--- src/rtl/display_pkg.sv ---
// Shared definitions for the button-driven display counter: digit width,
// default count limit and the debounce FSM state type.
package display_pkg;

  localparam int DIGIT_W           = 4;
  localparam int DEFAULT_MAX_COUNT = 7;

  typedef enum logic [1:0] {
    IDLE         = 2'd0,
    WAIT_PRESS   = 2'd1,
    PRESSED      = 2'd2,
    WAIT_RELEASE = 2'd3
  } db_state_t;

endpackage

--- src/rtl/btn_counter_debounce.sv ---
// debounce: 2-flop synchronizer, press/release debounce FSM and a registered
// single-cycle press pulse for one raw pushbutton.
module debounce
  import display_pkg::*;
#(
  parameter int DEBOUNCE_CYCLES = 500000
) (
  input  logic clk,
  input  logic rst_n,
  input  logic btn,
  output logic press
);

  localparam int CW = $clog2(DEBOUNCE_CYCLES + 1);
  localparam logic [CW-1:0] CNT_MAX = CW'(DEBOUNCE_CYCLES);

  logic [1:0]    sync_q;
  logic          synced;
  db_state_t     state, state_next;
  logic [CW-1:0] cnt, cnt_next, cnt_inc;
  logic          done;
  logic          press_next;

  // Two-stage synchronizer for the asynchronous button level.
  // NOTE: sequential state uses non-blocking assignments so every flop samples
  // pre-edge values; blocking here would collapse the two stages into one.
  always_ff @(posedge clk or negedge rst_n) begin
    if (!rst_n) sync_q <= '0;
    else        sync_q <= {sync_q[0], btn};
  end

  assign synced = sync_q[1];

  // Saturating increment; done means this cycle is the last required stable one.
  assign cnt_inc = (cnt == CNT_MAX) ? cnt : cnt + CW'(1);
  assign done    = (cnt_inc == CNT_MAX);

  // State, stability counter and press pulse registers.
  always_ff @(posedge clk or negedge rst_n) begin
    if (!rst_n) begin
      state <= IDLE;
      cnt   <= '0;
      press <= 1'b0;
    end else begin
      state <= state_next;
      cnt   <= cnt_next;
      press <= press_next;
    end
  end

  // Next-state logic; the pulse fires only when a press is freshly qualified,
  // so a bounce during release that returns to PRESSED does not re-count.
  always_comb begin
    // NOTE: every output gets a default first so no path leaves it unassigned
    // and no latch is inferred.
    state_next = state;
    cnt_next   = cnt;
    press_next = 1'b0;
    unique case (state)
      IDLE: begin
        cnt_next = '0;
        if (synced) begin
          if (done) begin
            state_next = PRESSED;
            press_next = 1'b1;
          end else begin
            state_next = WAIT_PRESS;
            cnt_next   = cnt_inc;
          end
        end
      end
      WAIT_PRESS: begin
        if (!synced) begin
          state_next = IDLE;
          cnt_next   = '0;
        end else if (done) begin
          state_next = PRESSED;
          cnt_next   = '0;
          press_next = 1'b1;
        end else begin
          cnt_next = cnt_inc;
        end
      end
      PRESSED: begin
        cnt_next = '0;
        if (!synced) begin
          if (done) begin
            state_next = IDLE;
          end else begin
            state_next = WAIT_RELEASE;
            cnt_next   = cnt_inc;
          end
        end
      end
      WAIT_RELEASE: begin
        if (synced) begin
          state_next = PRESSED;
          cnt_next   = '0;
        end else if (done) begin
          state_next = IDLE;
          cnt_next   = '0;
        end else begin
          cnt_next = cnt_inc;
        end
      end
      default: begin
        state_next = IDLE;
        cnt_next   = '0;
      end
    endcase
  end

endmodule

--- src/rtl/btn_counter.sv ---
// btn_counter: up/down pushbutton counter with wrap pulse and synchronous clear.
// Optional feature: define AUTO_COUNT_EN to add the auto_en port and a
// TICK_DIV-cycle prescaler whose ticks act as extra up presses.
module btn_counter
  import display_pkg::*;
#(
  parameter int DEBOUNCE_CYCLES = 500000,
  parameter int MAX_COUNT       = DEFAULT_MAX_COUNT,
  parameter int TICK_DIV        = 50000000
) (
  input  logic               clk,
  input  logic               rst_n,
  input  logic               btn_up,
  input  logic               btn_down,
  input  logic               clr,
`ifdef AUTO_COUNT_EN
  input  logic               auto_en,
`endif
  output logic [DIGIT_W-1:0] counter,
  output logic               wrap
);

  localparam logic [DIGIT_W-1:0] MAX_C = DIGIT_W'(MAX_COUNT);

  // An out-of-range configuration shows up as this block in the elaborated
  // hierarchy, which makes it easy to spot in a netlist review.
  if (MAX_COUNT < 1 || MAX_COUNT > 15 || TICK_DIV < 1 || DEBOUNCE_CYCLES < 1) begin : g_illegal_params
  end

  logic up_press, down_press;
  logic tick;
  logic up_p, down_p;

  debounce #(.DEBOUNCE_CYCLES(DEBOUNCE_CYCLES)) u_up (
    .clk   (clk),
    .rst_n (rst_n),
    .btn   (btn_up),
    .press (up_press)
  );

  debounce #(.DEBOUNCE_CYCLES(DEBOUNCE_CYCLES)) u_down (
    .clk   (clk),
    .rst_n (rst_n),
    .btn   (btn_down),
    .press (down_press)
  );

`ifdef AUTO_COUNT_EN
  localparam int PW = $clog2(TICK_DIV + 1);
  localparam logic [PW-1:0] PRESC_LAST = PW'(TICK_DIV - 1);

  logic [PW-1:0] presc;

  assign tick = auto_en && (presc == PRESC_LAST);

  // Prescaler: free-runs while enabled, restarts on disable or clear.
  always_ff @(posedge clk or negedge rst_n) begin
    if (!rst_n)                presc <= '0;
    else if (!auto_en || clr)  presc <= '0;
    else if (tick)             presc <= '0;
    else                       presc <= presc + PW'(1);
  end
`else
  assign tick = 1'b0;
`endif

  assign up_p   = up_press | tick;
  assign down_p = down_press;

  // Count register: clear wins, simultaneous up/down cancel, wrap at the ends.
  always_ff @(posedge clk or negedge rst_n) begin
    if (!rst_n) begin
      counter <= '0;
      wrap    <= 1'b0;
    end else begin
      wrap <= 1'b0;
      if (clr) begin
        counter <= '0;
      end else if (up_p && !down_p) begin
        if (counter >= MAX_C) begin
          counter <= '0;
          wrap    <= 1'b1;
        end else begin
          counter <= counter + DIGIT_W'(1);
        end
      end else if (down_p && !up_p) begin
        if (counter == '0) begin
          counter <= MAX_C;
          wrap    <= 1'b1;
        end else begin
          counter <= counter - DIGIT_W'(1);
        end
      end
    end
  end

endmodule

--- config.mk ---
export PLATFORM = asap7
export DESIGN_NAME = btn_counter
export DESIGN_NICKNAME = d
export VERILOG_FILES = /design/src/rtl/display_pkg.sv /design/src/rtl/btn_counter_debounce.sv /design/src/rtl/btn_counter.sv
export SDC_FILE = /design/constraint.sdc
export NUM_CORES = 1
export LEC_CHECK = 0
export ABC_AREA = 1
export BUFFER_PORTS_ARGS = -buffer_cell BUFx2_ASAP7_75t_R
export CORE_ASPECT_RATIO = 1.2
export CORE_MARGIN = 3
export CORE_UTILIZATION = 35
export CORNER = WC
export CTS_BUF_LIST = BUFx8_ASAP7_75t_R BUFx16f_ASAP7_75t_R
export DETAILED_ROUTE_END_ITERATION = 6
export SKIP_LAST_GASP = 1
export SLEW_MARGIN = 20
export SYNTH_ARGS = -nofsm -noshare
export SYNTH_HDL_FRONTEND = slang
export SYNTH_SLANG_ARGS = --single-unit
--- constraint.sdc ---
# times in ps, capacitances in fF
create_clock -name clk -period 1410 [get_ports clk]
set_input_delay 70.5 -clock clk [delete_from_list [all_inputs] [get_ports clk]]
set_output_delay 70.5 -clock clk [all_outputs]
set_load 3 [all_outputs]
==> results of run 1 <==
Yosys cell counts, types with 2 or more instances:
cell type / instances
AND4x1: 2
OR2x2: 3
NOR2x1: 77
NOR3x1: 9
INVx1: 57
XNOR2x2: 6
BUFx2: 2
AND3x1: 8
XOR2x2: 19
AND2x2: 12
NAND3x1: 13
AO21x1: 4
OR4x1: 4
NOR2x2: 12
AO32x1: 2
NAND2x2: 5
BUFx6f: 3
AOI21x1: 6
OA21x2: 2
OAI21x1: 16
DFFASRHQNx1: 51
NAND2x1: 37
routing by layer:
layer | vias up | global-route usage | routed length (um)
M7 | - | 0 | 0
M6 | 0 | 0 | 0
M5 | 0 | 0.00892 | 18
M4 | 11 | 0.00864 | 22
M3 | 47 | 0.0652 | 416
M2 | 1615 | 0.0627 | 300
M1 | 1169 | - | -
flip-flops by register name (all words and copies together), names as in the netlist, 2 cells and up:
register / flops
u_down.cnt: 19
u_up.cnt: 19
u_up.sync_q: 2
counter: 4
u_down.sync_q: 2
worst reg2reg max path: stages (launching register included):
cell and delay, ps:
DFFASRHQNx1 111, NOR2x1 46, NAND2x2 41, NOR2x2 39
NAND3x1 41, XNOR2x2 75, NOR3x1 27, NAND2x1 23
OAI21x1 19, BUFx2 118, NOR2x1 49
power by group through the flow:
stage          Combinational [uW]  Sequential [uW]  Clock (uW)
2_1_floorplan                6.70             21.9           0
3_3_place_gp                 7.74             22.0           0
3_5_place_dp                 8.02             22.0           0
4_1_cts                      8.12             21.5        22.6
5_1_grt                      8.59             21.5        23.4
6_report                     8.02             21.5        21.8
cells by family after synthesis:
| family | count (synthesis) | share of synthesized area |
|---|---|---|
| AO/OA/AOI/OAI | 32 | 0.0736 |
| XOR/XNOR | 26 | 0.0845 |
| buffers and inverters | 63 | 0.0674 |
| AND/OR/NAND/NOR | 184 | 0.383 |
| flip-flops | 51 | 0.390 |
| other | 1 | 0.000883 |
metrics by stage:
step	setup slack, ps	instances
2_1_floorplan	887	407
5_1_grt	777	519
4_1_cts	805	519
6_report	809	519
3_3_place_gp	815	507
3_5_place_dp	807	509
layout make-up:
| type | instances | share of cell area |
|---|---|---|
| multi-input combinational | 242 | 0.478 |
| sequential | 51 | 0.345 |
| tap | 94 | 0.0489 |
| inverter | 57 | 0.0445 |
| tie | 51 | 0.0398 |
| timing repair buffer | 16 | 0.0244 |
| clock buffer | 5 | 0.0156 |
| clock inverter | 3 | 0.00416 |
worst paths after layout:
path,from,endpoint
setup / recovery,u_up.cnt[2],u_up.cnt[7]
hold / removal,rst_n,counter[0]
setup reg to reg,u_up.cnt[2],u_up.cnt[7]
hold reg to reg,u_up.sync_q[0],u_up.sync_q[1]
max in group asynchronous,rst_n,u_down.cnt[4]
min in group clk,clr,wrap
repair_timing:
action / in CTS / in global routing
endpoints found under the hold margin: 2 / 0
setup buffers: 0 / 0
hold buffers: 2 / 0
==> metrics.md, run 1 <==
| Metric | Value |
|---|---|
| H-tree Lvls | `2` |
| Post-DP Area | `54.8 sq um` |
| Drt pass-1 iters | `2` |
| Most frequent cells in the layout | `77 x NOR2x1, 57 x INVx1, 51 x DFFASRHQNx1, 51 x TIEHIx1, 37 x NAND2x1` |
| R2r setup slk | `809 ps` |
| CP Data Arrival Time | `663 ps` |
| NumNets Final | `approximately 430` |
| Crit-path max FO | `18` |
| Register area | `19.3 sq um` |
| Worst R2R Path Depth | `10` |
| Drt total wl | `757 um` |
| DIE HEIGHT | `~19 um` |
| Worst VDD drop | `0.000560 V` |
| Setup crit end kind | `flop` |
| Hold crit path type | `in2async` |
| Die area | `321 sq um` |
| Via density | `5.48` |
| CTS resizes | `0` |
| Slew HR | `0.305` |
| Unrepaired setup endpoints after global routing | `false` |
| Ys flop type | `DFFASRHQNx1` |
| CP max stage delay | `about 120 ps` |
| Fmax | `1660 MHz` |
| Commonest non-fill, non-tap cell in the layout | `NOR2x1` |
| Seq cells post-synth | `51` |
| Core ar. | `137 sq um` |
| Clock transition at path regs | `29 ps` |
| GP Congestion | `0.498` |
| IO Pins | `10` |
| DRT iter0 DRCs | `24` |
| Fin. Hold Viols | `0` |
| Drt wl/cell | `approximately 1.5 um` |
| CP startpoint kind | `flop` |
| LEAKAGE | `0.524 uW` |
| CTS buffer count | `5` |
| Remaining antenna violation count | `0` |
| Post-DP HPWL | `608 um` |
| Crit path max-delay family | `simple AND/OR/NAND/NOR gates` |
| Synth cell types | `29` |
| Final non-filler cell area | `approximately 56 sq um` |
| Die X | `16.9 um` |
| CTS root buffer | `BUFx8` |
| Sw Pwr | `17.1 uW` |
| Core Rows | `47` |
| Total GRT Usage | `0.0303` |
| Synth Instances | `357` |
| Max cap viols | `0` |
| Area Overhead vs Synth | `13.2%` |
| Fin Clk Skew | `4.55 ps` |
| Post-synth top area cell | `DFFASRHQNx1` |
| Crit path time final | `601 ps` |
| Via Count | `between 2000 and 3000` |
| Sequential share of the synthesized area | `0.390` |
| Final Cycle Share | `0.426` |
| Critical-path cell list | `NOR2x1 > NAND2x2 > NOR2x2 > NAND3x1 > XNOR2x2 > NOR3x1 > NAND2x1 > OAI21x1 > BUFx2 > NOR2x1` |
| WHS | `roughly 5.4 ps` |
| Crit path buf inv count | `1` |
| Switching Fraction | `0.333` |
| IO Port Bufs | `9` |
| Number of global-route vias before repair | `2778` |
| Initial Util | `0.361` |
| Int Pwr | `33.7 uW` |
| First-pass GRT wire length | `1300 um` |
| Utilization after layout | `0.409` |
| Combinational power share | `0.156` |
| Area of the multi-input gates | `26.8 sq um` |
| Final setup viols | `0` |
| Fillcell total | `697` |
| # DRC | `0` |
| Largest net degree at the start of global routing | `20` |
| Status | `completed` |
| Fraction of final layout cells with drive strength greater than 1 | `0.198` |
| Clock Sinks | `51` |
| Cell mode on critical path | `NOR2x1` |
| Synthesis warning total | `1` |
| WP data required | `1472 ps` |
| Worst Max-Slew Pin Slew | `222 ps` |
| Crit Path Category | `reg2reg` |
| Post-synth ARST share | `1.00` |
| PwrDens | `915 nW/um^2` |
| Worst skew pair latency | `72 ps` |
| Ant. Diodes | `0` |
| Power share of the sequential group | `0.419` |
| Crit path depth | `10` |
| Synth area leaders | `DFFASRHQNx1 39%, NOR2x1 14%, NAND2x1 6.5%` |
| Pwr Total | `51.3 uW` |
| TritonCTS clock tree | `done` |
| Setup TNS Final | `0 ps` |
| Clock buffer depth | `2` |
| Slew Viols, Final | `0` |
| Total gr overflow | `0` |
| Critical path's slowest cell | `BUFx2` |
| Mapped cell area | `49.5 sq um` |
| Avg Inst Size Synth | `approximately 0.14 sq um` |
| Clock network power share | `0.425` |
| Synth top area share | `0.390` |
No activity file was read; power rests on OpenSTA's default activity.
==> run 2: changes to the inputs <==
==> constraint.sdc (replaced) <==
# times in ps, capacitances in fF
create_clock -name clk -period 564 [get_ports clk]
set_input_delay 28.2 -clock clk [delete_from_list [all_inputs] [get_ports clk]]
set_output_delay 28.2 -clock clk [all_outputs]
set_load 3 [all_outputs]
==> run 2 against run 1 <==
Effect of this change:
- non-clock buffer count rose by 23
- cell area up 3.0%
- clock-buffer cell count is the same
- flip-flop and latch count did not move
- die area unchanged
- core utilization increased by 1.2 points
- clock skew grew 0.82 ps
- global-route usage is essentially flat
- sequential share of layout area is 1.0 points lower
- fmax up 14%
- critical path type unchanged
==> metrics.md, run 2 (synthesized netlist as in run 1, its figures left out) <==
| Metric | Value |
|---|---|
| Status | `completed (unchanged)` |
| WP data required | `606 ps (was 1472 ps)` |
| Fin Clk Skew | `5.36 ps (was 4.55 ps)` |
| Post-DP HPWL | `619 um (was 608 um)` |
| M4 Wirelength | `22 um (unchanged)` |
| Fillcell total | `724 (was 697)` |
| Core Rows | `47 (unchanged)` |
| Worst skew pair latency | `72 ps (about the same)` |
| Switching Fraction | `0.324 (was 0.333)` |
| Max cap viols | `0 (unchanged)` |
| Int Pwr | `84.1 uW (was 33.7 uW)` |
| CTS buffer count | `5 (unchanged)` |
| Final Cycle Share | `0.937 (was 0.426)` |
| Largest regs | `u_down.cnt x19, u_up.cnt x19, counter x4 (unchanged)` |
| Setup crit end kind | `flop (unchanged)` |
| IO Pins | `10 (unchanged)` |
| Drt total wl | `780 um (was 757 um)` |
| Crit path buf inv count | `1 (unchanged)` |
| Combinational power share | `0.168 (was 0.156)` |
| Ant. Diodes | `0 (unchanged)` |
| GP Congestion | `0.517 (was 0.498)` |
| Crit path time final | `528 ps (was 601 ps)` |
| Drt wl/cell | `1.44 um (was 1.46 um)` |
| Most frequent cells in the layout | `77 x NOR2x1, 59 x INVx1, 51 x DFFASRHQNx1, 51 x TIEHIx1, 37 x NAND2x1 (was 77 x NOR2x1, 57 x INVx1, 51 x DFFASRHQNx1, 51 x TIEHIx1, 37 x NAND2x1)` |
| Commonest non-fill, non-tap cell in the layout | `NOR2x1 (unchanged)` |
| Clock Sinks | `51 (unchanged)` |
| CP max stage delay | `109 ps (was 118 ps)` |
| Core ar. | `137 sq um (unchanged)` |
| Final setup viols | `0 (unchanged)` |
| TritonCTS clock tree | `done (unchanged)` |
| Crit path max-delay family | `simple AND/OR/NAND/NOR gates (unchanged)` |
| Top Metal Used | `M5 (unchanged)` |
| CTS root buffer | `BUFx8 (unchanged)` |
| Final non-filler cell area | `57.8 sq um (was 56.1 sq um)` |
| Clock transition at path regs | `26 ps (was 29 ps)` |
| Critical-path cell list | `NOR2x2 > NAND2x2 > NOR2x2 > NAND3x2 > OAI21x1 > NAND2x1 > NOR2x1 > NAND3x1 > OAI21x1 > BUFx6f > NOR2x1 (was NOR2x1 > NAND2x2 > NOR2x2 > NAND3x1 > XNOR2x2 > NOR3x1 > NAND2x1 > OAI21x1 > BUFx2 > NOR2x1)` |
| Fraction of final layout cells with drive strength greater than 1 | `0.237 (was 0.198)` |
| Hold crit path type | `in2async (unchanged)` |
| Worst VDD drop | `0.000945 V (was 0.000560 V)` |
| M3 wire length | `432 um (was 416 um)` |
| Sw Pwr | `40.5 uW (was 17.1 uW)` |
| Crit-path max FO | `18 (unchanged)` |
| Die X | `16.9 um (unchanged)` |
| Unrepaired setup endpoints after global routing | `false (unchanged)` |
| H-tree Lvls | `2 (unchanged)` |
| Worst R2R Path Depth | `11 (was 10)` |
| Remaining antenna violation count | `0 (unchanged)` |
| Power share of the sequential group | `0.426 (was 0.419)` |
| First-pass GRT wire length | `1310 um (was 1300 um)` |
| Post-DP Area | `55.6 sq um (was 54.8 sq um)` |
| Number of global-route vias before repair | `2893 (was 2778)` |
| CP startpoint kind | `flop (unchanged)` |
| Clock network power share | `0.407 (was 0.425)` |
| PwrDens | `2170 nW/um^2 (was 915 nW/um^2)` |
| NumNets Final | `452 (was 429)` |
| CP Data Arrival Time | `571 ps (was 663 ps)` |
| Crit path depth | `11 (was 10)` |
| LEAKAGE | `0.552 uW (was 0.524 uW)` |
| Via density | `5.36 (was 5.48)` |
| Drt pass-1 iters | `2 (unchanged)` |
| Critical path's slowest cell | `DFFASRHQNx1 (was BUFx2)` |
| IO Port Bufs | `9 (unchanged)` |
| Via Count | `2907 (was 2842)` |
| DRT M2 WL | `306 um (was 300 um)` |
| Die area | `321 sq um (unchanged)` |
| # DRC | `0 (unchanged)` |
| Total gr overflow | `0 (unchanged)` |
| Pwr Total | `125 uW (was 51.3 uW)` |
| Crit Path Category | `reg2reg (unchanged)` |
| Initial Util | `0.361 (unchanged)` |
| Fmax | `1890 MHz (was 1660 MHz)` |
| Slew HR | `0.516 (was 0.305)` |
| Largest net degree at the start of global routing | `31 (was 20)` |
| Fin. Hold Viols | `0 (unchanged)` |
| Area Overhead vs Synth | `16.6% (was 13.2%)` |
| DRT iter0 DRCs | `34 (was 24)` |
| Worst Max-Slew Pin Slew | `155 ps (was 222 ps)` |
| Total GRT Usage | `0.0307 (was 0.0303)` |
| DIE HEIGHT | `19.0 um (unchanged)` |
| Setup TNS Final | `0 ps (unchanged)` |
| Clock buffer depth | `2 (unchanged)` |
| Slew Viols, Final | `0 (unchanged)` |
[run 2: cell count changes in the layout (fill, tap and decap cells not counted)]
cell and change:
NAND3x2 +1, BUFx3 +1, NAND3x1 -1, INVx3 -2
BUFx6f +1, BUFx10 -1, INVx1 +2, INVx4 -1
BUFx2 +22, INVx2 +1
[run 2: layout make-up]
cell class                 count  area, sq um  share of cell area
sequential                    51         19.3               0.335
tie                           51         2.23              0.0386
tap                           94         2.74              0.0475
clock buffer                   5        0.875              0.0151
inverter                      57         2.49              0.0432
clock inverter                 3        0.146             0.00252
multi-input combinational    242         26.9               0.466
timing repair buffer          39         3.00              0.0520
[run 2: timing repair]
action                                 in CTS  in global routing
resized for setup                           0                  1
endpoints found under the hold margin      24                  0
setup endpoints to repair                   0                 19
setup buffers                               0                  7
hold buffers                                7                  0
[run 2: per-stage QoR]
| stage | util | setup slack (ps) | hold WS [ps] | cells |
|---|---|---|---|---|
| 5_1_grt | 0.421 | 6.09 | 7.46 | 542 |
| 3_3_place_gp | 0.406 | 13.9 | 35.2 | 520 |
| 2_1_floorplan | - | 40.5 | -0.0478 | 407 |
| 6_report | 0.421 | 35.6 | 2.10 | 542 |
| 4_1_cts | 0.417 | 9.57 | 4.17 | 535 |
| 3_5_place_dp | 0.406 | 8.34 | 35.5 | 520 |
[run 2: power groups by stage]
| stage | combinational [uW] | clock [uW] | sequential [uW] |
|---|---|---|---|
| 2_1_floorplan | 16.1 | 0 | 54.7 |
| 3_3_place_gp | 19.7 | 0 | 54.6 |
| 3_5_place_dp | 19.8 | 0 | 54.6 |
| 4_1_cts | 20.5 | 52.5 | 53.4 |
| 5_1_grt | 22.3 | 54.9 | 53.4 |
| 6_report | 21.0 | 50.9 | 53.3 |
[run 2: final timing paths]
path,from,end,slack (ps)
worst max-delay path,u_up.cnt[0],u_up.cnt[0],36
worst min-delay path,rst_n,counter[0],2
worst max register to register,u_up.cnt[0],u_up.cnt[0],36
worst min register to register,u_up.sync_q[0],u_up.sync_q[1],67
max in group asynchronous,rst_n,u_down.cnt[4],417
min in group clk,btn_up,u_up.sync_q[0],10
[run 2: layer usage]
metal / vias to the layer above / global-route usage
M7: - / 0
M6: 0 / 0
M5: 0 / 0.00941
M4: 14 / 0.00779
M3: 42 / 0.0683
M2: 1636 / 0.0618
M1: 1215 / -
[run 2: worst register-to-register path: stages, from the launching register on]
cell and delay (ps):
DFFASRHQNx1 109, NOR2x2 39, NAND2x2 42, NOR2x2 43, NAND3x2 36, OAI21x1 22, NAND2x1 36, NOR2x1 31
NAND3x1 39, OAI21x1 24, BUFx6f 52, NOR2x1 28
==> run 3: changes to the inputs <==
--- a/config.mk
+++ b/config.mk
@@ -5,7 +5,7 @@
 export SDC_FILE = /design/constraint.sdc
 export NUM_CORES = 1
 export LEC_CHECK = 0
-export ABC_AREA = 1
+export ABC_AREA = 0
 export BUFFER_PORTS_ARGS = -buffer_cell BUFx2_ASAP7_75t_R
 export CORE_ASPECT_RATIO = 1.2
 export CORE_MARGIN = 3
==> run 3 against run 2 <==
Effect of this change:
- the run now ends with hold timing, setup timing unresolved
- sequential power decreased by 6.0%
- via count is 2.4% higher
- critical path type unchanged
- fmax fell by 7.2%
- flip-flop and latch count stayed put
- global-route usage up 0.10 points
- critical endpoint is now u_up.cnt[5]
==> metrics.md, run 3 <==
| Metric | Value |
|---|---|
| Post-synth top area cell | `DFFASRHQNx1 (unchanged)` |
| Synth Instances | `284 (was 357)` |
| Slew Viols, Final | `0 (unchanged)` |
| Slew HR | `0.305 (was 0.516)` |
| Switching Fraction | `0.300 (was 0.324)` |
| M2 usage | `0.0695 (was 0.0618)` |
| Core ar. | `116 sq um (was 137 sq um)` |
| Die area | `289 sq um (was 321 sq um)` |
| Max cap viols | `0 (unchanged)` |
| FF-to-FF End | `u_up.cnt[5] (was u_up.cnt[0])` |
| Setup crit end kind | `flop (unchanged)` |
| Remaining antenna violation count | `0 (unchanged)` |
| Sw Pwr | `34.1 uW (was 40.5 uW)` |
| # DRC | `0 (unchanged)` |
| M3 usage | `0.0665 (was 0.0683)` |
| Commonest cells in the netlist | `51 x DFFASRHQNx1, 31 x AND3x1, 28 x INVx1 (was 77 x NOR2x1, 57 x INVx1, 51 x DFFASRHQNx1)` |
| Int Pwr | `78.7 uW (was 84.1 uW)` |
| DIE HEIGHT | `18.0 um (was 19.0 um)` |
| Sequential share of the synthesized area | `0.458 (was 0.390)` |
| Largest net degree at the start of global routing | `33 (was 31)` |
| Final non-filler cell area | `52.9 sq um (was 57.8 sq um)` |
| Fin. Hold Viols | `1 (was 0)` |
| Core Rows | `43 (was 47)` |
| TritonCTS clock tree | `done (unchanged)` |
| PnR worst setup slack | `-5.25 ps (was 35.6 ps)` |
| Fmax | `1760 MHz (was 1890 MHz)` |
| Synth area leaders | `DFFASRHQNx1 46%, AND3x1 6.4%, XOR2x2 4.6% (was DFFASRHQNx1 39%, NOR2x1 14%, NAND2x1 6.5%)` |
| Critical path's slowest cell | `OR5x1 (was DFFASRHQNx1)` |
| WP data required | `627 ps (was 606 ps)` |
| R2r setup slk | `-5 ps (was 36 ps)` |
| H-tree Lvls | `2 (unchanged)` |
| CP Data Arrival Time | `632 ps (was 571 ps)` |
| Unrepaired setup endpoints after global routing | `true (was false)` |
| First-pass GRT wire length | `1250 um (was 1310 um)` |
| Utilization after layout | `0.456 (was 0.421)` |
| Final setup viols | `10 (was 0)` |
| DP Worst Slack | `-10.3 ps (was 8.34 ps)` |
| Drt wl/cell | `1.57 um (was 1.44 um)` |
| Hold crit path type | `in2async (unchanged)` |
| Post-DP Area | `50.8 sq um (was 55.6 sq um)` |
| Avg Inst Size Synth | `0.149 sq um (was 0.139 sq um)` |
| Ys flop type | `DFFASRHQNx1 (unchanged)` |
| WHS | `-0.0329 ps (was 2.10 ps)` |
| Final Cycle Share | `1.01 (was 0.937)` |
| Critical-path cell list | `OR5x1 > OR3x1 > BUFx3 > OA21x2 > AO221x1 > OR5x1 > AND2x4 > BUFx6f > OA21x2 (was NOR2x2 > NAND2x2 > NOR2x2 > NAND3x2 > OAI21x1 > NAND2x1 > NOR2x1 > NAND3x1 > OAI21x1 > BUFx6f > NOR2x1)` |
| Clock buffer depth | `2 (unchanged)` |
| Synth cell types | `36 (was 29)` |
| Ant. Diodes | `0 (unchanged)` |
| Total gr overflow | `0 (unchanged)` |
| Clock network power share | `0.435 (was 0.407)` |
| Area Overhead vs Synth | `25.3% (was 16.6%)` |
| Crit path max-delay family | `simple AND/OR/NAND/NOR gates (unchanged)` |
| Commonest non-fill, non-tap cell in the layout | `BUFx2 (was NOR2x1)` |
| Pwr Total | `113 uW (was 125 uW)` |
| Fin Clk Skew | `4.43 ps (was 5.36 ps)` |
| Clock Sinks | `51 (unchanged)` |
| Synth top area share | `0.458 (was 0.390)` |
| Clock transition at path regs | `26 ps (about the same)` |
| Via Count | `2977 (was 2907)` |
| M4 Wirelength | `41 um (was 22 um)` |
| CTS root buffer | `BUFx8 (unchanged)` |
| IO Port Bufs | `9 (unchanged)` |
| Combinational power share | `0.123 (was 0.168)` |
| Number of global-route vias before repair | `2724 (was 2893)` |
| Via density | `6.09 (was 5.36)` |
| Most frequent cells in the layout | `65 x BUFx2, 51 x DFFASRHQNx1, 51 x TIEHIx1 (was 77 x NOR2x1, 59 x INVx1, 51 x DFFASRHQNx1, 51 x TIEHIx1, 37 x NAND2x1)` |
| Worst skew pair latency | `70 ps (was 72 ps)` |
| Synthesis warning total | `1 (unchanged)` |
| Initial Util | `0.364 (was 0.361)` |
| Status | `complete, but fails checks (was completed)` |
| LEAKAGE | `0.588 uW (was 0.552 uW)` |
| GRT busiest layer | `M2 (was M3)` |
| Fraction of final layout cells with drive strength greater than 1 | `0.340 (was 0.237)` |
| Crit path time final | `569 ps (was 528 ps)` |
| Drt total wl | `766 um (was 780 um)` |
| CP max stage delay | `94 ps (was 109 ps)` |
| Seq cells post-synth | `51 (unchanged)` |
| Total GRT Usage | `0.0318 (was 0.0307)` |
| M3 wire length | `397 um (was 432 um)` |
| IO Pins | `10 (unchanged)` |
| Power share of the sequential group | `0.442 (was 0.426)` |
| Failing checks | `hold timing, setup timing` |
| PwrDens | `2140 nW/um^2 (was 2170 nW/um^2)` |
| DRT iter0 DRCs | `72 (was 34)` |
| Crit Path Category | `reg2reg (unchanged)` |
| NumNets Final | `409 (was 452)` |
| CP startpoint kind | `flop (unchanged)` |
| Worst R2R Path Depth | `9 (was 11)` |
| Worst Max-Slew Pin Slew | `222 ps (was 155 ps)` |
| Grt M4 use | `0.00971 (was 0.00779)` |
| Post-synth ARST share | `1.00 (unchanged)` |
| Post-DP HPWL | `575 um (was 619 um)` |
| Crit-path max FO | `6 (was 18)` |
| Crit path buf inv count | `2 (was 1)` |
| Critical R2R Launch | `u_up.cnt[0] (unchanged)` |
| Die X | `16.0 um (was 16.9 um)` |
| Drt pass-1 iters | `2 (unchanged)` |
| DRT M2 WL | `314 um (was 306 um)` |
| GP Congestion | `0.515 (was 0.517)` |
| Most frequent cell after synthesis | `DFFASRHQNx1 (was NOR2x1)` |
| Largest regs | `u_down.cnt x19, u_up.cnt x19, counter x4 (unchanged)` |
| CTS buffer count | `5 (unchanged)` |
| Mapped cell area | `42.2 sq um (was 49.5 sq um)` |
| Worst VDD drop | `0.00136 V (was 0.000945 V)` |
run 3: worst max path at each step:
stage | start | to | slack (ps) | cells after the start
floorplan | u_up.cnt[1] | u_up.cnt[13] | -96 | 9
CTS | u_up.cnt[2] | u_up.cnt[18] | -4 | 9
finish | u_up.cnt[0] | u_up.cnt[5] | -5 | 9
global placement | u_up.cnt[2] | u_up.cnt[18] | -9 | 8
detailed placement | u_up.cnt[4] | u_up.cnt[18] | -10 | 8
global route | u_up.cnt[1] | u_up.cnt[5] | -20 | 8
run 3: routing by layer:
layer,part of all wire,up-vias
M1,-,1170
M2,0.41,1695
M3,0.52,98
M4,0.054,14
M5,0.016,0
M6,0,0
M7,0,-
run 3: per-stage QoR:
stage	setup TNS [ps]	instances
floorplan	-1736	334
global placement	-71.4	468
detailed placement	-99.6	468
CTS	-20.3	484
global route	-234	489
finish	-36.1	489
run 3: power groups by stage:
stage                     Sequential (uW)  Clock [uW]  Combinational [uW]
after global placement               51.4           0                12.9
after floorplan                      51.7           0                9.22
after CTS                            50.1        50.3                13.5
final                                50.1        49.3                13.9
after global routing                 50.2        52.8                14.9
after detailed placement             51.4           0                12.9
run 3: what timing repair did:
| item | 4_1_cts | 5_1_grt |
|---|---|---|
| hold buffers | 6 | 0 |
| setup buffers | 4 | 4 |
| gates cloned | 0 | 1 |
| resized for setup | 1 | 3 |
| endpoints found under the hold margin | 5 | 0 |
| pin swaps | 7 | 4 |
| endpoints found under the setup margin | 21 | 29 |
run 3: logic make-up (layout without fill, tap and decap cells):
| logic type | count (synthesis) | in the layout | share of synthesized area |
|---|---|---|---|
| buf+inv | 38 | 106 | 0.0504 |
| xor+xnor | 18 | 18 | 0.0687 |
| simple gates | 139 | 140 | 0.318 |
| other cells | 1 | 51 | 0.00104 |
| flops | 51 | 51 | 0.458 |
| compound gates | 37 | 37 | 0.104 |
run 3: layout make-up:
cell class,instances,area [sq um]
Fill cell,583,63.1
Multi-Input combinational cell,195,21.3
Sequential cell,51,19.3
Timing Repair Buffer,72,5.44
Tap cell,86,2.51
Tie cell,51,2.23
Inverter,28,1.22
Clock buffer,5,0.875
Clock inverter,1,0.0437
